$ cat src/rtl/record_buffer_pkg.sv
// Shared healthcare record-path definitions: default record geometry and the
// read-channel select encoding used by the information controller.
package record_buffer_pkg;

    localparam int unsigned REC_DATA_W = 8;
    localparam int unsigned REC_DEPTH  = 4;

    typedef enum logic {
        CH_P = 1'b0,
        CH_Q = 1'b1
    } chan_sel_e;

endpackage

$ cat src/rtl/record_buffer_fifo.sv
// Single-channel record FIFO: DEPTH entries, wrap-around pointers, occupancy
// counter. A pop on empty is ignored; a push on full is accepted only alongside a pop.
module record_fifo
    import record_buffer_pkg::*;
#(
    parameter int unsigned DATA_W = REC_DATA_W,
    parameter int unsigned DEPTH  = REC_DEPTH
) (
    input  logic                     clk_i,
    input  logic                     rst_i,
    input  logic                     push_i,
    input  logic                     pop_i,
    input  logic [DATA_W-1:0]        data_i,
    output logic [DATA_W-1:0]        head_o,
    output logic [$clog2(DEPTH):0]   count_o,
    output logic                     full_o,
    output logic                     empty_o,
    output logic                     push_ok_o,
    output logic                     pop_ok_o
);

    localparam int unsigned PTR_W = $clog2(DEPTH);
    localparam int unsigned CNT_W = $clog2(DEPTH) + 1;

    logic [DATA_W-1:0] mem_q [DEPTH];
    logic [PTR_W-1:0]  wr_ptr_q, wr_ptr_d;
    logic [PTR_W-1:0]  rd_ptr_q, rd_ptr_d;
    logic [CNT_W-1:0]  count_q, count_d;
    logic              full, empty, push_ok, pop_ok;

    // Flags decode the count register only, so no input reaches them combinationally.
    assign full    = (count_q == CNT_W'(DEPTH));
    assign empty   = (count_q == '0);
    assign pop_ok  = pop_i && !empty;
    assign push_ok = push_i && (!full || pop_ok);

    always_comb begin
        // NOTE: every always_comb output gets a default first so no path infers a latch.
        wr_ptr_d = wr_ptr_q;
        rd_ptr_d = rd_ptr_q;
        count_d  = count_q;
        if (push_ok) begin
            wr_ptr_d = wr_ptr_q + PTR_W'(1);
        end
        if (pop_ok) begin
            rd_ptr_d = rd_ptr_q + PTR_W'(1);
        end
        case ({push_ok, pop_ok})
            2'b10:   count_d = count_q + CNT_W'(1);
            2'b01:   count_d = count_q - CNT_W'(1);
            default: count_d = count_q;
        endcase
    end

    // NOTE: sequential state uses non-blocking assignment so all registers update together.
    always_ff @(posedge clk_i or posedge rst_i) begin
        if (rst_i) begin
            wr_ptr_q <= '0;
            rd_ptr_q <= '0;
            count_q  <= '0;
        end else begin
            wr_ptr_q <= wr_ptr_d;
            rd_ptr_q <= rd_ptr_d;
            count_q  <= count_d;
        end
    end

    // NOTE: storage has no reset; clearing the pointers and count is what discards entries.
    always_ff @(posedge clk_i) begin
        if (push_ok) begin
            mem_q[wr_ptr_q] <= data_i;
        end
    end

    assign head_o    = mem_q[rd_ptr_q];
    assign count_o   = count_q;
    assign full_o    = full;
    assign empty_o   = empty;
    assign push_ok_o = push_ok;
    assign pop_ok_o  = pop_ok;

endmodule

$ cat src/rtl/record_buffer.sv
// Two-channel (P/Q) record buffer: edge-detected write enables, steered reads
// with one-cycle registered data, and a sticky overflow flag for dropped writes.
module record_buffer
    import record_buffer_pkg::*;
#(
    parameter int unsigned DATA_W = REC_DATA_W,
    parameter int unsigned DEPTH  = REC_DEPTH
) (
    input  logic                     clock,
    input  logic                     reset,
    input  logic                     writeRegP,
    input  logic                     writeRegQ,
    input  logic [DATA_W-1:0]        dataIn,
    input  logic                     readReq,
    input  logic                     readSel,
    output logic [DATA_W-1:0]        dataOut,
    output logic                     dataValid,
    output logic                     fullP,
    output logic                     emptyP,
    output logic                     fullQ,
    output logic                     emptyQ,
    output logic [$clog2(DEPTH):0]   countP,
    output logic [$clog2(DEPTH):0]   countQ,
    output logic                     overflow
);

    logic              wr_p_hist_q, wr_q_hist_q;
    logic [DATA_W-1:0] data_out_q, data_out_d;
    logic              data_valid_q, data_valid_d;
    logic              overflow_q, overflow_d;

    logic              edge_p, edge_q;
    logic              pop_p, pop_q;
    logic              pop_ok_p, pop_ok_q;
    logic              push_ok_p, push_ok_q;
    logic [DATA_W-1:0] head_p, head_q;
    chan_sel_e         rd_sel;

    // History resets to 0, so an enable already high at reset release counts as an edge.
    assign edge_p = writeRegP && !wr_p_hist_q;
    assign edge_q = writeRegQ && !wr_q_hist_q;

    assign rd_sel = chan_sel_e'(readSel);
    assign pop_p  = readReq && (rd_sel == CH_P);
    assign pop_q  = readReq && (rd_sel == CH_Q);

    record_fifo #(
        .DATA_W (DATA_W),
        .DEPTH  (DEPTH)
    ) u_fifo_p (
        .clk_i     (clock),
        .rst_i     (reset),
        .push_i    (edge_p),
        .pop_i     (pop_p),
        .data_i    (dataIn),
        .head_o    (head_p),
        .count_o   (countP),
        .full_o    (fullP),
        .empty_o   (emptyP),
        .push_ok_o (push_ok_p),
        .pop_ok_o  (pop_ok_p)
    );

    record_fifo #(
        .DATA_W (DATA_W),
        .DEPTH  (DEPTH)
    ) u_fifo_q (
        .clk_i     (clock),
        .rst_i     (reset),
        .push_i    (edge_q),
        .pop_i     (pop_q),
        .data_i    (dataIn),
        .head_o    (head_q),
        .count_o   (countQ),
        .full_o    (fullQ),
        .empty_o   (emptyQ),
        .push_ok_o (push_ok_q),
        .pop_ok_o  (pop_ok_q)
    );

    always_comb begin
        data_out_d   = data_out_q;
        data_valid_d = pop_ok_p || pop_ok_q;
        if (pop_ok_p) begin
            data_out_d = head_p;
        end else if (pop_ok_q) begin
            data_out_d = head_q;
        end
        overflow_d = overflow_q
                   || (edge_p && !push_ok_p)
                   || (edge_q && !push_ok_q);
    end

    always_ff @(posedge clock or posedge reset) begin
        if (reset) begin
            wr_p_hist_q  <= 1'b0;
            wr_q_hist_q  <= 1'b0;
            data_out_q   <= '0;
            data_valid_q <= 1'b0;
            overflow_q   <= 1'b0;
        end else begin
            wr_p_hist_q  <= writeRegP;
            wr_q_hist_q  <= writeRegQ;
            data_out_q   <= data_out_d;
            data_valid_q <= data_valid_d;
            overflow_q   <= overflow_d;
        end
    end

    assign dataOut   = data_out_q;
    assign dataValid = data_valid_q;
    assign overflow  = overflow_q;

endmodule
$ cat config.mk
export PLATFORM = asap7
export DESIGN_NAME = record_buffer
export DESIGN_NICKNAME = d
export VERILOG_FILES = /design/src/rtl/record_buffer_pkg.sv /design/src/rtl/record_buffer_fifo.sv /design/src/rtl/record_buffer.sv
export SDC_FILE = /design/constraint.sdc
export NUM_CORES = 1
export LEC_CHECK = 0
export ABC_AREA = 1
export ABC_CLOCK_PERIOD_IN_PS = 355
export BUFFER_PORTS_ARGS = -buffer_cell BUFx2_ASAP7_75t_R
export CORE_ASPECT_RATIO = 1.4
export CORE_MARGIN = 1
export CORE_UTILIZATION = 50
export CORNER = WC
export DETAILED_ROUTE_END_ITERATION = 16
export PLACE_DENSITY = 0.72
export SLEW_MARGIN = 40
export SYNTH_ARGS = -nofsm -noshare
export SYNTH_HDL_FRONTEND = slang
export SYNTH_SLANG_ARGS = --single-unit
$ cat constraint.sdc
# times in ps, capacitances in fF
create_clock -name clock -period 355 [get_ports clock]
set_input_delay 35.5 -clock clock [delete_from_list [all_inputs] [get_ports clock]]
set_output_delay 35.5 -clock clock [all_outputs]
set_load 5 [all_outputs]
== After elaboration in Yosys (flattened, before gate mapping) ==
Memories as Yosys holds them, arrays and structs flattened.
Index checks and enable logic that the tools add are counted.
Storage, ports and cells
  bits in registers: 26
  bits in writable memories: 64
  input port bits: 14
  output and inout bits: 20
  logic and storage cells: 64
  memories kept: 2
Memory list
  u_fifo_p.mem_q: words 4, bits a word 8, rd ports 1, clocked after Yosys merged registers in 0, wr ports 1, line record_buffer_fifo.sv:25  | logic [DATA_W-1:0] mem_q [DEPTH];
  u_fifo_q.mem_q: words 4, bits a word 8, rd ports 1, clocked after Yosys merged registers in 0, wr ports 1, line record_buffer_fifo.sv:25
Operators by class
  $add $sub $neg: 8
  equal/unequal tests: 6
  mux-type cells: 8
  bitwise operators: 1
  reduce and logical (&&, ||, !) cells: 28
Operators with widths (count)
  $mux 8: 2
  $pmux 3 s2: 2
  $logic_and 1x1->1: 10
  $add 2x1->2 const B: 4
  $logic_not 1->1: 8
  $add 3x1->3 const B: 2
  $eq 3x3->1 const B: 2
  $logic_not 3->1: 2
  $reduce_bool 2->1: 3
  $sub 3x1->3 const B: 2
  $logic_or 1x1->1: 5
  $eq 2x1->1 const B: 2
  $eq 2x2->1 const B: 2
  $mux 1: 4
  $not 1->1: 1

== Logic depth before layout (Yosys ltp) ==
Gate-level depths: netlist of the first run.
  depth after elaboration: 9
  gate-level depth with buffers: 8
  depth with buffers taken out: 8

== Cells and area by module ==
From an unflattened synthesis of the first run, not the netlist that was laid out.
Second synthesis, totals
  cell total of the unflattened synthesis: 473
  area, all modules: 67.228 um^2
By module, submodules not included
  record_fifo at u_fifo_q: times used 1, cells an instance 201, area each 28.650 um^2, seq. area each 11.985 um^2
  record_fifo at u_fifo_p: times used 1, cells an instance 200, area each 28.256 um^2, seq. area each 11.985 um^2
  record_buffer: times used 1, cells an instance 72, area each 10.323 um^2, seq. area each 4.549 um^2

== Least setup slack after synthesis of the first run ==
OpenSTA, ideal clock, no wires.
  path kind: flip-flop to flip-flop
  start: reg u_fifo_q.count_q[1] (netlist: u_fifo_q.count_o[1])
  end: mem u_fifo_q.mem_q[3][0] (netlist name)
  arrival: 398.2 ps
  required time: 325.1 ps
  setup slack: -73.2 ps
  cell stages (with the launch flop): 9
  path buffers: 1
  period minus slack after synthesis: 428.2 ps
  cell sequence: DFFASRHQNx1 -> NAND2x2 -> NOR2x2 -> AOI21x1 -> NAND2x2 -> NOR2x2 -> BUFx12f -> NAND2x2 -> OAI21x1
On the way
  elaborated cells on any way between the ends: 9
  classes of those cells: 1 x eq/ne; 2 x mux; 6 x reduce/logical
RTL lines
  from (decl): line record_buffer_fifo.sv:28  | logic [CNT_W-1:0] count_q, count_d;
  from (signal assigned): line record_buffer_fifo.sv:64  | count_q <= count_d;
  $eq 3x3->1: line record_buffer_fifo.sv:32  | assign full = (count_q == CNT_W'(DEPTH));
  named net fullQ: line record_buffer.sv:20  | output logic fullQ,
  $logic_not 1->1: line record_buffer_fifo.sv:35  | assign push_ok = push_i && (!full || pop_ok);
  $logic_or 1x1->1: line record_buffer_fifo.sv:35
  $logic_and 1x1->1: line record_buffer_fifo.sv:35
  $mux 1: line record_buffer_fifo.sv:70  | if (push_ok) begin
  $mux 1 (not written as such): line record_buffer_fifo.sv:71  | mem_q[wr_ptr_q] <= data_i;
  to (decl): line record_buffer_fifo.sv:25
The timed path passes the listed nets, and every way through them passes these cells.

== Worst setup path in the final report of the first run ==
  start: reg u_fifo_q.count_q[1] (netlist: u_fifo_q.count_o[1])
  end: mem u_fifo_q.mem_q[1][3] (netlist name)
On the way
  cells in the longest elaborated chain, start to end: 7
  elaborated cells on any way between the ends: 9
  classes of those cells: 1 x eq/ne; 2 x mux; 6 x reduce/logical
Ends and longest elaborated chain
  $logic_not 3->1: line record_buffer_fifo.sv:33  | assign empty = (count_q == '0);
  $logic_not 1->1: line record_buffer_fifo.sv:34  | assign pop_ok = pop_i && !empty;
  $logic_and 1x1->1: line record_buffer_fifo.sv:34
  $logic_or 1x1->1 *: line record_buffer_fifo.sv:35
  $logic_and 1x1->1 *: line record_buffer_fifo.sv:35
  $mux 1 *: line record_buffer_fifo.sv:70
  $mux 1 (not written as such) *: line record_buffer_fifo.sv:71
Every way passes the cells marked *; elsewhere a longest branch is shown, timed or not.

==> impl.org, run 1 <==
** Outcome
- The flow ran to the end, but the final reports show violations.
- Violated checks :: negative setup slack

** Route
- Detailed routing placed a total of ~650 um of wire on M3.
- The routed layout has roughly 4200 vias.
- Remaining antenna violation count after routing :: 0
- DRT M2 WL :: roughly 450 um
- After detailed routing, the total wire length is ~1200 um.
- After detailed routing, the average wire length per cell comes to around 1.8 um.
- Iteration-0 DRC Markers :: 34
- After detailed routing, the M4 layer carries 89 um of wire.
- Dividing the detail-routed via count by the number of cells gives ~6.2.
- Before antenna repair, the detailed router went through 2 iterations.
- In the routed design, unresolved DRC markers number 0.

** Final layout
- In the final design database the tool counted just under 600 nets.
- The repair_antennas step left the layout with diodes totalling 0.
- Once layout is done, the placed cells without fillers occupy 83.2 um^2.
- Fill cells in the final layout number 628.
- Relative to the synthesized area, the layout overhead comes to 28.1%.
- Excluding fillers, the count of instances in the completed layout stands at roughly 680.
- Ratio of cells with drive above 1 in the final layout :: 0.398
- For this run, the share of the core covered by cells in the final layout is 0.658.

** Clock network
- In this run, CTS created clock tree buffers numbering 9.
- H-tree level count :: 3
- For the worst-skew pair, the clock arrives at the later sink with an insertion delay of around 95 ps.
- Root Buffer :: BUFx4_ASAP7_75t_R
- For this design, the sink count on the clock tree is 90.
- After clock tree synthesis, the clock-pin slew on the worst setup and hold paths is 40 ps.
- TritonCTS built the clock tree.
- Worst-case clock buffer depth :: 2

** Synthesis
- Of the total synthesized cell area, the portion taken by XOR and XNOR cells is 0.0296.
- Sorting the synthesized cells by area gives the leading types as DFFHQNx1_ASAP7_75t_R (29%), DFFASRHQNx1_ASAP7_75t_R (15%), OAI21x1_ASAP7_75t_R (12%), NAND2x1_ASAP7_75t_R (7.9%), AOI21x1_ASAP7_75t_R (6.8%).
- Leading cell type by number of instances after synthesis :: OAI21x1_ASAP7_75t_R
- Of the total synthesized cell area, the portion taken by AND, OR, NAND and NOR gates is 0.198.
- Area leader, netlist :: DFFHQNx1_ASAP7_75t_R
- Compound-Gate Fraction of Synth Area :: 0.258
- The average instance in the mapped netlist occupies roughly 0.15 um^2.
- Most frequently used flop master after synthesis :: DFFHQNx1_ASAP7_75t_R
- After synthesis, the netlist uses 20 different library cells.
- After synthesis the cells add up to 65.0 um^2.
- By count the netlist is led by OAI21x1_ASAP7_75t_R (69), DFFHQNx1_ASAP7_75t_R (64), NAND2x1_ASAP7_75t_R (59), AO21x1_ASAP7_75t_R (48), AOI21x1_ASAP7_75t_R (38).
- For this run, the number of Yosys warnings is 1.
- Area share of the largest cell type after synthesis :: 0.287
- Number of flip-flops and latches in the synthesized netlist :: 90
- The share of the Yosys chip area taken by registers is 0.439.
- Dominant combinational cell family by area after synthesis :: compound AO/OA/AOI/OAI gates
- Post-synthesis adder-cell area fraction :: 0
- In the synthesized netlist the async set-or-reset flop fraction comes to 0.289.
- Synth Instances :: about 440

** Power
- Summed over all cells, the static leakage comes to 1010 nW.
- The worst-case IR drop observed on VDD is ~5.6 mV.
- Of the total power, registers draw 0.399.
- Of the total power, the share spent switching nets is 0.380.
- The internal portion of the total power is about 840 uW.
- Of the total power, the clock network draws 0.132.
- Power density over the cells :: ~16000 nW/um^2
- P_sw :: 516 uW
- The share of total power dissipated in combinational logic is 0.469.

** Die
- Die height :: 15.5 um
- Effective utilization at floorplan :: 0.514
- The die is roughly 12 um wide.
- Floorplan core area :: ~130 um^2
- Area enclosed by the die boundary :: approximately 180 um^2
- Number of cell rows :: 49
- For this design the top-level I/O count stands at 34.

** Setup path
- Crit-path cells :: NAND2x2 -> NOR2x2 -> AOI21x1 -> NAND2x2 -> BUFx6f -> NOR2x2 -> NAND2x1 -> OAI21x1
- Crit path max fanout :: 5
- Top Family by Delay on Critical Path :: simple AND/OR/NAND/NOR gates
- Critical path's largest stage delay :: about 110 ps
- The worst setup path is launched from a register.
- Critical Path RT :: 428 ps
- At the worst endpoint, the arrival time is approximately 460 ps.
- Class of the most critical setup path :: register to register
- The largest individual stage delay along the critical path comes from the cell DFFASRHQNx1_ASAP7_75t_R.
- The number of buffers and inverters on the critical path is 1.
- The worst setup path is captured at a register.

** STA
- Across all hold checks on the routed design, the worst slack comes to between 4 and 5 ps.
- Post-layout minimum cycle time :: around 380 ps
- Setup violations remaining at the end of the flow were counted as slightly below 90.
- Fin worst setup slack :: -27.6 ps
- Across the routed clock network, the largest skew measured is around 6.4 ps.
- Max-slew violations :: 0
- For the pin with the worst max-slew slack, the measured transition is around 120 ps.
- Setup repair after global routing missed its margin :: true
- The count of endpoints failing hold in the final timing report is 0.
- The worst pin sits at a relative slew slack of 0.635.
- Upper clock frequency limit :: around 2.6 GHz
- Post-route fraction of the period consumed by the critical path :: 1.08

** Placed design
- Cell count after placement :: 613
- The congestion estimate from routability-driven global placement came to roughly 0.53.
- Total half-perimeter wirelength after legalization and detailed placement :: 847 um
- In this run the tool buffered the top-level ports with 33 buffer cells.
- Post-DP Area :: ~72 um^2

** Global routing
- Number of global-route vias before repair :: 4108
- The first global-routing pass estimated roughly 2000 um of wire.
- Summed over all layers, the global routing overflow is 0.
- All-layer global routing usage :: 0.0856
- Entering global routing, the biggest net connects 21 pins.

** Run
- Max-cap violations in this run came to 0.

** Hold path
- Type of the most critical hold path :: input port to register
-- final timing paths --
kind,startpoint,end,slack (ps),cells after the start
setup reg to reg,u_fifo_q.count_o[1],u_fifo_q.mem_q[1][3],-28,8
max in group asynchronous,reset,u_fifo_p.count_o[2],221,5
hold reg to reg,u_fifo_p.mem_q[3][3],u_fifo_p.mem_q[3][3],74,1
hold / removal,dataIn[1],u_fifo_q.mem_q[2][1],5,3
min in group asynchronous,reset,u_fifo_q.rd_ptr_q[0],11,4
setup / recovery,u_fifo_q.count_o[1],u_fifo_q.mem_q[1][3],-28,8
-- layer usage --
metal / GRT usage / vias up / share of wire
M7: 0 / - / 0
M6: 0 / 0 / 0
M5: 0.0249 / 0 / 0.018
M4: 0.0213 / 14 / 0.073
M3: 0.181 / 162 / 0.54
M2: 0.189 / 2345 / 0.37
M1: - / 1676 / -
-- per-stage QoR --
step	power (mW)	worst slack [ps]	TNS (ps)
final	1.36	-27.6	-1496
after global routing	1.40	-41.9	-2786
after CTS	1.34	-30.1	-1446
after detailed placement	1.11	-49.6	-1657
after global placement	1.10	-41.1	-1258
after floorplan	1.01	-67.5	-3476
-- power groups by stage --
stage | Combinational [mW] | Clock (mW) | Sequential, mW
final | 0.637 | 0.179 | 0.542
after CTS | 0.618 | 0.180 | 0.538
after global routing | 0.667 | 0.188 | 0.549
after global placement | 0.551 | 0 | 0.546
after floorplan | 0.473 | 0 | 0.539
after detailed placement | 0.559 | 0 | 0.548
-- cell families (layout without fill, tap and decap cells) --
family          after synthesis  count (layout)
compound gates              156             156
xor+xnor                     12              12
buf+inv                      59             171
flops                        90              90
other cells                   1              26
simple gates                121             125
-- what timing repair did --
item | in CTS | in global routing
setup buffers | 25 | 5
pin swaps | 20 | 18
hold buffers | 10 | 2
gates resized for setup | 85 | 49
endpoints found under the setup margin | 89 | 95
hold endpoints to repair | 11 | 7
cloned | 7 | 1
-- placed cells by master (no fill, tap or decap) --
cell	n
OAI21x1_ASAP7_75t_R	69
DFFHQNx1_ASAP7_75t_R	64
BUFx2_ASAP7_75t_R	61
NAND2x2_ASAP7_75t_R	48
AO21x1_ASAP7_75t_R	48
AOI21x1_ASAP7_75t_R	38
BUFx6f_ASAP7_75t_R	36
NAND2x1_ASAP7_75t_R	28
INVx1_ASAP7_75t_R	26
DFFASRHQNx1_ASAP7_75t_R	26
TIEHIx1_ASAP7_75t_R	26
BUFx3_ASAP7_75t_R	23
NOR2x2_ASAP7_75t_R	18
NOR2x1_ASAP7_75t_R	14
XOR2x2_ASAP7_75t_R	12
NAND3x1_ASAP7_75t_R	10
BUFx4_ASAP7_75t_R	9
INVx2_ASAP7_75t_R	6
AND2x2_ASAP7_75t_R	3
BUFx10_ASAP7_75t_R	3
INVx3_ASAP7_75t_R	2
AND2x6_ASAP7_75t_R	2
BUFx8_ASAP7_75t_R	2
AND2x4_ASAP7_75t_R	2
BUFx12f_ASAP7_75t_R	2
OA21x2_ASAP7_75t_R	1
BUFx24_ASAP7_75t_R	1
-- flip-flops by register name, indices dropped and copies added, names as in the netlist --
name	cells
u_fifo_q.wr_ptr_q	2
wr_q_hist_q	1
u_fifo_q.count_o	3
u_fifo_p.mem_q	32
dataValid	1
u_fifo_q.mem_q	32
u_fifo_p.count_o	3
u_fifo_p.rd_ptr_q	2
wr_p_hist_q	1
dataOut	8
overflow	1
u_fifo_p.wr_ptr_q	2
u_fifo_q.rd_ptr_q	2
-- worst register-to-register path, delay by kind of cell (launching register included) --
kind | cells | stage delay [ps]
and+or+nand+nor | 5 | 155
DFF | 1 | 113
buffers and inverters | 1 | 34
AOI/OAI and AO/OA | 2 | 59
-- cell type report --
| cell class | count | area, um^2 | area share |
|---|---|---|---|
| flip-flops and latches | 90 | 28.5 | 0.343 |
| inverters | 33 | 1.56 | 0.0187 |
| repair buffers | 122 | 12.2 | 0.147 |
| tie cells | 26 | 1.14 | 0.0137 |
| clock buffers | 15 | 2.32 | 0.0279 |
| clock inverters | 1 | 0.0729 | 0.000876 |
| well taps | 98 | 2.86 | 0.0343 |
| multi-input cells | 293 | 34.5 | 0.415 |
(Power assumes the default switching activity.)
==> inputs of run 2 (changes only) <==
--- a/config.mk
+++ b/config.mk
@@ -18,3 +18,4 @@
 export SYNTH_ARGS = -nofsm -noshare
 export SYNTH_HDL_FRONTEND = slang
 export SYNTH_SLANG_ARGS = --single-unit
+export TNS_END_PERCENT = 5
==> run 2 against run 1 <==
Compared with the run above: the flow still finishes with violations (negative setup slack); total power decreased by 3.5%; flip-flop and latch count is the same; cell count shrank 1.6%; clock skew rose by 1.0 ps; design area fell by 5.6%; sequential power is 2% lower; clock power about the same; highest routed layer unchanged; clock-buffer cell count fell by 2; critical endpoint is now u_fifo_q.mem_q[0][5].
==> impl.org, run 2 (synthesis gave the netlist of run 1 again) <==
** Outcome
- Run status :: complete, but fails checks
- Violated checks :: negative setup slack

** Final layout
- The non-filler instance count after layout is 667 (-1.6%).
- The count of inserted antenna diode cells was 0 (unchanged).
- The layout cell share with drive strength beyond 1 came to 0.316 (-0.0819).
- Final net count :: 578 (-1.9%)
- Most common library cell in the layout ignoring fill and taps :: BUFx2_ASAP7_75t_R
- From synthesis to final layout, the design area changed by 20.8%.
- Most frequent cells in the layout :: BUFx2_ASAP7_75t_R (70), OAI21x1_ASAP7_75t_R (69), DFFHQNx1_ASAP7_75t_R (64), NAND2x1_ASAP7_75t_R (57), AO21x1_ASAP7_75t_R (48)
- The final standard cell area without fillers was 78.5 um^2 (-5.6%).
- The final cell utilization of the core is 0.621 (-0.0371).

** Clock network
- The H-tree depth was 3 (unchanged).
- CTS buffer count :: 9 (unchanged)
- TritonCTS built the clock tree.
- The clock latency on the worst-skew pair was 96 ps (about the same).
- Worst-case clock buffer depth :: 2 (unchanged)
- Clock Sinks :: 90 (unchanged)
- Clock tree synthesis selected as its root buffer the cell BUFx4_ASAP7_75t_R.
- The clock-pin slew on the worst setup and hold paths was 43 ps (+4 ps).

** STA
- Upper clock frequency limit :: 2.59 GHz (-1.1%)
- Fin worst setup slack :: -31.7 ps (-4.16 ps)
- The final max-slew violation count was 0 (unchanged).
- The count of endpoints failing hold in the final timing report is 0 (unchanged).
- Final setup viols :: 83 (-6.7%)
- Post-route fraction of the period consumed by the critical path :: 1.09 (+0.0117)
- Tightest slew margin relative to the limit :: 0.628 (-0.00737)
- Actual transition at the worst max-transition pin :: 119 ps (+2.36 ps)
- Post-layout minimum cycle time :: 387 ps (+4.16 ps)
- The final worst clock skew is 7.48 ps (+1.04 ps).
- Setup repair after global routing could not meet its margin everywhere.
- The final sum of negative setup slack is -1495 ps (+1.65 ps).
- Smallest hold slack :: 7.84 ps (+2.87 ps)

** Setup path
- The critical path goes through NAND2x2 -> NOR2x2 -> AOI21x1 -> NAND2x2 -> NOR2x2 -> BUFx6f -> NAND2x1 -> OAI21x1.
- Critical path endpoint :: u_fifo_q.mem_q[0][5]
- STA classifies the critical path startpoint as a register.
- The internal reg-to-reg setup slack was -32 ps (-4 ps).
- The worst register-to-register path ends at u_fifo_q.mem_q[0][5].
- Crit path max fanout :: 6 (+1)
- Critical Path RT :: 428 ps (about the same)
- Beginning of the critical path :: u_fifo_q.count_o[1]
- The worst setup path is of the register to register kind.
- For this design, the slowest cell found on the critical path is DFFASRHQNx1_ASAP7_75t_R.
- Arrival time of data at the critical path endpoint :: 460 ps (+4 ps)
- The worst setup path is captured at a register.
- Critical path's largest stage delay :: 111 ps (-2 ps)
- Reg2Reg Depth :: 8 (unchanged)
- In this run the critical register-to-register path is launched from u_fifo_q.count_o[1].

** Die
- Effective utilization at floorplan :: 0.514 (unchanged)
- Area enclosed by the die boundary :: 180 um^2 (unchanged)
- Die height :: 15.5 um (unchanged)
- Die Width :: 11.6 um (unchanged)
- I/O pin total :: 34 (unchanged)
- The cell row count came to 49 (unchanged).
- Floorplan core area :: 126 um^2 (unchanged)

** Power
- Portion of total power attributed to combinational logic :: 0.456 (-0.013)
- IR drop worst, VDD :: 5.94 mV (+5.2%)
- The switching share of power was 0.381 (+0.00136).
- Design Power :: 1.31 mW (-3.5%)
- The share of power burned in the clock network came to 0.137 (+0.005).
- Power density over the cells :: 16700 nW/um^2 (+2.3%)
- Internal Power :: 810 uW (-3.7%)
- The portion of total power attributed to sequential cells was 0.407 (+0.008).
- P_sw :: 499 uW (-3.2%)
- The cell leakage power is 877 nW (-13%).

** Global routing
- The total routing usage reported by global routing was 0.0845 (-0.00118).
- The first-pass GRT wire length is 1950 um (-0.61%).
- Global route overflow :: 0 (unchanged)
- The pin count of the biggest net entering global routing is 20 (-4.8%).
- Number of global-route vias before repair :: 4062 (-1.1%)

** Route
- Routed wire per std cell :: 1.75 um (-2.7%)
- The count of unresolved DRC violations after routing is 0 (unchanged).
- Final routed wirelength across all metal layers :: 1160 um (-4.3%)
- Remaining antenna violation count after routing :: 0 (unchanged)
- Detailed-route via count :: 4063 (-3.2%)
- Detailed-route vias per instance :: 6.09 (-1.6%)
- The number of search-and-repair iterations in the first detailed-routing pass was 3 (+1).
- The initial DRC count is 67 (+97%).

** Run
- Max-cap check violation count :: 0 (unchanged)

** Placed design
- Global placer's final weighted congestion :: 0.533 (+1.5%)
- The area of placed instances is 71.9 um^2 (+0.14%).
- Dpl ws :: -53.8 ps (-4.16 ps)
- The final HPWL from detailed placement is 856 um (+1.1%).
- Port bufs :: 33 (unchanged)
- Cell count after placement :: 618 (+0.82%)

** Hold path
- The path class of the tightest hold or removal check is input port to asynchronous set/reset pin.
-- run 2: how the worst min path moves through the flow --
| stage | end | slack, ps | cells past startpoint | from |
|---|---|---|---|---|
| global route | u_fifo_p.mem_q[1][2] | 2 | 4 | dataIn[2] |
| CTS | u_fifo_p.mem_q[3][7] | 3 | 3 | dataIn[7] |
| floorplan | wr_p_hist_q | 17 | 0 | writeRegP |
| detailed placement | wr_q_hist_q | 45 | 1 | writeRegQ |
| finish | u_fifo_q.wr_ptr_q[1] | 8 | 4 | reset |
| global placement | wr_q_hist_q | 45 | 1 | writeRegQ |
-- run 2: layout make-up --
class | instances | area [um^2]
tie | 26 | 1.14
fill | 662 | 47.9
clock inverter | 3 | 0.467
multi-input combinational | 290 | 31.9
inverter | 33 | 1.50
clock buffer | 13 | 2.11
sequential | 90 | 28.5
timing repair buffer | 114 | 10.0
tap | 98 | 2.86
-- run 2: repair_timing --
| item | 4_1_cts | 5_1_grt |
|---|---|---|
| endpoints found under the setup margin | 89 | 92 |
| setup buffers | 14 | 0 |
| gates cloned | 2 | 0 |
| endpoints found under the hold margin | 51 | 1 |
| pin swaps | 16 | 0 |
| gates resized for setup | 48 | 4 |
| hold buffers | 16 | 1 |
-- run 2: layer usage --
metal / share of wire / routed length (um) / global-route usage / vias up
M1: - / - / - / 1651
M7: 0 / 0 / 0 / -
M3: 0.55 / 643 / 0.186 / 156
M4: 0.066 / 77 / 0.0273 / 11
M6: 0 / 0 / 0 / 0
M2: 0.37 / 430 / 0.178 / 2245
M5: 0.011 / 13 / 0.0168 / 0
-- run 2: critical path: cells and delay by family (launching register included) --
| kind | cells | cell delay [ps] |
|---|---|---|
| AND/OR/NAND/NOR | 5 | 149 |
| AO/OA/AOI/OAI | 2 | 63 |
| flip-flops | 1 | 111 |
| buffers and inverters | 1 | 38 |
-- run 2: power groups by stage --
stage | clock, mW | sequential, mW | combinational, mW
after detailed placement | 0 | 0.544 | 0.565
after CTS | 0.180 | 0.534 | 0.599
after floorplan | 0 | 0.539 | 0.469
final | 0.179 | 0.533 | 0.598
after global placement | 0 | 0.542 | 0.554
after global routing | 0.188 | 0.541 | 0.629
==> inputs of run 3 (changes only) <==
--- a/config.mk
+++ b/config.mk
@@ -10,10 +10,10 @@
 export BUFFER_PORTS_ARGS = -buffer_cell BUFx2_ASAP7_75t_R
 export CORE_ASPECT_RATIO = 1.4
 export CORE_MARGIN = 1
-export CORE_UTILIZATION = 50
+export CORE_UTILIZATION = 55
 export CORNER = WC
 export DETAILED_ROUTE_END_ITERATION = 16
-export PLACE_DENSITY = 0.72
+export PLACE_DENSITY = 0.78
 export SLEW_MARGIN = 40
 export SYNTH_ARGS = -nofsm -noshare
 export SYNTH_HDL_FRONTEND = slang
==> run 3 against run 2 <==
Compared with the run above: the flow still finishes with violations (negative setup slack); routed wire length is 4.7% lower; first-iteration DRC count shrank 21%; cell count is 1.3% lower; clock skew decreased by 0.86 ps; critical path depth is 1 higher; sequential share of layout area is 0.34 points higher; design area down 0.93%; sequential power about the same; non-clock buffer count decreased by 5; worst hold slack got worse by 2.6 ps; critical path type unchanged; largest cell class unchanged; highest routed layer unchanged.
==> impl.org, run 3 (synthesis gave the netlist of run 1 again) <==
** Die
- The starting density of the core is 0.561 (+0.0472).
- The cell row count came to 47 (-4.1%).
- Area enclosed by the die boundary :: 166 um^2 (-7.7%)
- Die Width :: 11.2 um (-3.9%)
- The top-level port count came to 34 (unchanged).
- Die height :: 14.9 um (-4.0%)
- The standard cell core area was 116 um^2 (-8.4%).

** Route
- Detailed-route vias per instance :: 6.18 (+1.5%)
- The initial DRC count was 53 (-21%).
- Routed wire per std cell :: 1.69 um (-3.4%)
- The count of unresolved DRC violations after routing was 0 (unchanged).
- The number of search-and-repair iterations in the first detailed-routing pass is 4 (+1).
- The vias after detailed routing is 4068 (+0.12%).
- The number of routed nets with antenna violations was 0 (unchanged).
- Final routed wirelength across all metal layers :: 1110 um (-4.7%)

** Final layout
- Final net count :: 573 (-0.87%)
- The register area is 28.5 um^2 (unchanged).
- Most common library cell in the layout ignoring fill and taps :: OAI21x1_ASAP7_75t_R
- Most frequent cells in the layout :: OAI21x1_ASAP7_75t_R (69), DFFHQNx1_ASAP7_75t_R (64), BUFx2_ASAP7_75t_R (63), NAND2x1_ASAP7_75t_R (59), AO21x1_ASAP7_75t_R (48)
- Final std cells w/o fill :: 658 (-1.3%)
- Footprint of the multi-input gates :: 31.8 um^2 (-0.37%)
- End-of-flow core utilization :: 0.672 (+0.0508)
- Final standard cell area without fillers :: 77.8 um^2 (-0.93%)
- Total inserted antenna cells :: 0 (unchanged)
- Ratio of cells with drive above 1 in the final layout :: 0.307 (-0.00961)
- Relative to the synthesized area, the layout overhead comes to 19.7%.
- FILL cells :: 580 (-12%)

** Clock network
- Worst-case clock buffer depth :: 2 (unchanged)
- H-tree level count :: 3 (unchanged)
- The number of buffers created by CTS is 9 (unchanged).
- TritonCTS clock tree :: built
- The tree is rooted in a BUFx4_ASAP7_75t_R.
- The number of clock sinks is 90 (unchanged).
- Clock insertion delay at the later pin of the skew report :: 94 ps (-2 ps)
- Clock transition at the registers of the reported paths :: 39 ps (-4 ps)

** Global routing
- The pin count of the biggest net entering global routing is 27 (+35%).
- The total congestion overflow after global routing is 0 (unchanged).
- All-layer global routing usage :: 0.0860 (+0.00153)
- Global-route wire length before repair :: 1840 um (-5.5%)
- The via count of the first global-routing pass was 3936 (-3.1%).

** Placed design
- The routability congestion estimate is 0.563 (+5.5%).
- The final HPWL from detailed placement was 838 um (-2.1%).
- The number of port buffers is 33 (unchanged).
- The area of placed instances came to 72.8 um^2 (+1.3%).
- The total placed cells including tap cells was 618 (unchanged).

** Setup path
- The largest fanout on the critical path came to 6 (unchanged).
- Kind of end point of the critical path :: register
- The worst setup path is launched from a register.
- The arrival time reported for the critical path endpoint is 457 ps (-3 ps).
- Slowest CP cell :: DFFASRHQNx1_ASAP7_75t_R
- The critical path is of the register to register type.
- Crit-path cells :: NAND2x2 -> NOR2x2 -> AOI21x1 -> NAND2x2 -> BUFx6f -> NOR2x2 -> BUFx6f -> NAND2x1 -> OAI21x1
- The data required time of the critical path is 426 ps (-2 ps).
- The stage delay of the slowest cell on the critical path is 113 ps (+2 ps).

** STA
- The final worst clock skew is 6.62 ps (-0.864 ps).
- The actual slew at the worst max-slew pin came to 128 ps (+8.36 ps).
- Post-layout minimum cycle time :: 386 ps (-1.13 ps)
- Tightest slew margin relative to the limit :: 0.601 (-0.0261)
- The final setup violation count was 82 (-1.2%).
- The maximum achievable frequency was 2.59 GHz (+0.29%).
- Post-route setup TNS :: -1456 ps (+38.9 ps)
- Setup repair after global routing missed its margin :: true
- Final hold viol count :: 0 (unchanged)
- The final clock period utilization by the worst path was 1.09 (-0.00319).
- Max-slew violations :: 0 (unchanged)
- Fin worst setup slack :: -30.6 ps (+1.13 ps)

** Outcome
- The checks that failed: negative setup slack.
- Run status :: complete, but fails checks

** Hold path
- The min-delay analysis places its worst path in the category input port to register.

** Power
- Portion of total power attributed to combinational logic :: 0.456 (about the same)
- P_sw :: 490 uW (-1.8%)
- The cell leakage power came to 871 nW (-0.65%).
- The share of power burned in the clock network is 0.129 (-0.008).
- The maximum ir drop on the vdd rail came to 5.21 mV (-12%).
- The portion of total power attributed to sequential cells was 0.416 (+0.009).
- Power density over the cells :: 16600 nW/um^2 (-0.71%)
- Internal Power :: 797 uW (-1.5%)
- Sw Share :: 0.380 (-0.000653)
- Design Power :: 1.29 mW (-1.6%)

** Run
- The number of max-cap violations was 0 (unchanged).
## run 3: worst paths after layout
path | start | to | slack, ps | cells after the start
worst min register to register | u_fifo_q.mem_q[3][6] | u_fifo_q.mem_q[3][6] | 75 | 1
min in group asynchronous | reset | u_fifo_q.count_o[1] | 24 | 5
worst max register to register | u_fifo_p.count_o[1] | u_fifo_p.mem_q[1][2] | -31 | 9
max in group asynchronous | reset | dataOut[6] | 213 | 7
worst max-delay path | u_fifo_p.count_o[1] | u_fifo_p.mem_q[1][2] | -31 | 9
worst min-delay path | dataIn[6] | u_fifo_q.mem_q[0][6] | 5 | 3
## run 3: stage by stage
step,hold WS [ps],setup slack (ps)
2_1_floorplan,16.6,-67.5
3_3_place_gp,45.0,-30.7
3_5_place_dp,45.3,-36.3
4_1_cts,2.41,-31.9
5_1_grt,2.36,-45.5
6_report,5.27,-30.6
## run 3: repair_timing
action	in CTS	in global routing
setup endpoints to repair	87	89
setup buffers	5	0
resized for setup	31	6
hold buffers	13	2
pin swaps	10	8
gates cloned	2	0
hold endpoints to repair	45	7
## run 3: power by group through the flow
stage | logic [mW] | registers, mW | clock network [mW]
final | 0.587 | 0.536 | 0.166
after global routing | 0.617 | 0.544 | 0.174
after CTS | 0.585 | 0.536 | 0.167
after detailed placement | 0.565 | 0.547 | 0
after global placement | 0.557 | 0.543 | 0
after floorplan | 0.469 | 0.539 | 0
## run 3: metal layers
layer | routed length (um) | GRT usage | vias up | share of wire
M6 | 0 | 0 | 0 | 0
M2 | 384 | 0.181 | 2259 | 0.35
M1 | - | - | 1641 | -
M4 | 84 | 0.0242 | 18 | 0.076
M5 | 20 | 0.0228 | 0 | 0.018
M3 | 619 | 0.187 | 150 | 0.56
M7 | 0 | 0 | - | 0
## run 3: final cells by class
cell class                      count  share of cell area
Multi-Input combinational cell    290               0.409
Sequential cell                    90               0.367
Timing Repair Buffer              109               0.127
Tap cell                           94              0.0352
Clock buffer                       15              0.0268
Inverter                           33              0.0193
Tie cell                           26              0.0146
Clock inverter                      1             0.00131
## run 3: critical path, delay by kind of cell, from the launching register on
family	cells	cell delay [ps]
compound gates	2	47
buf+inv	2	70
flops	1	113
simple gates	5	128
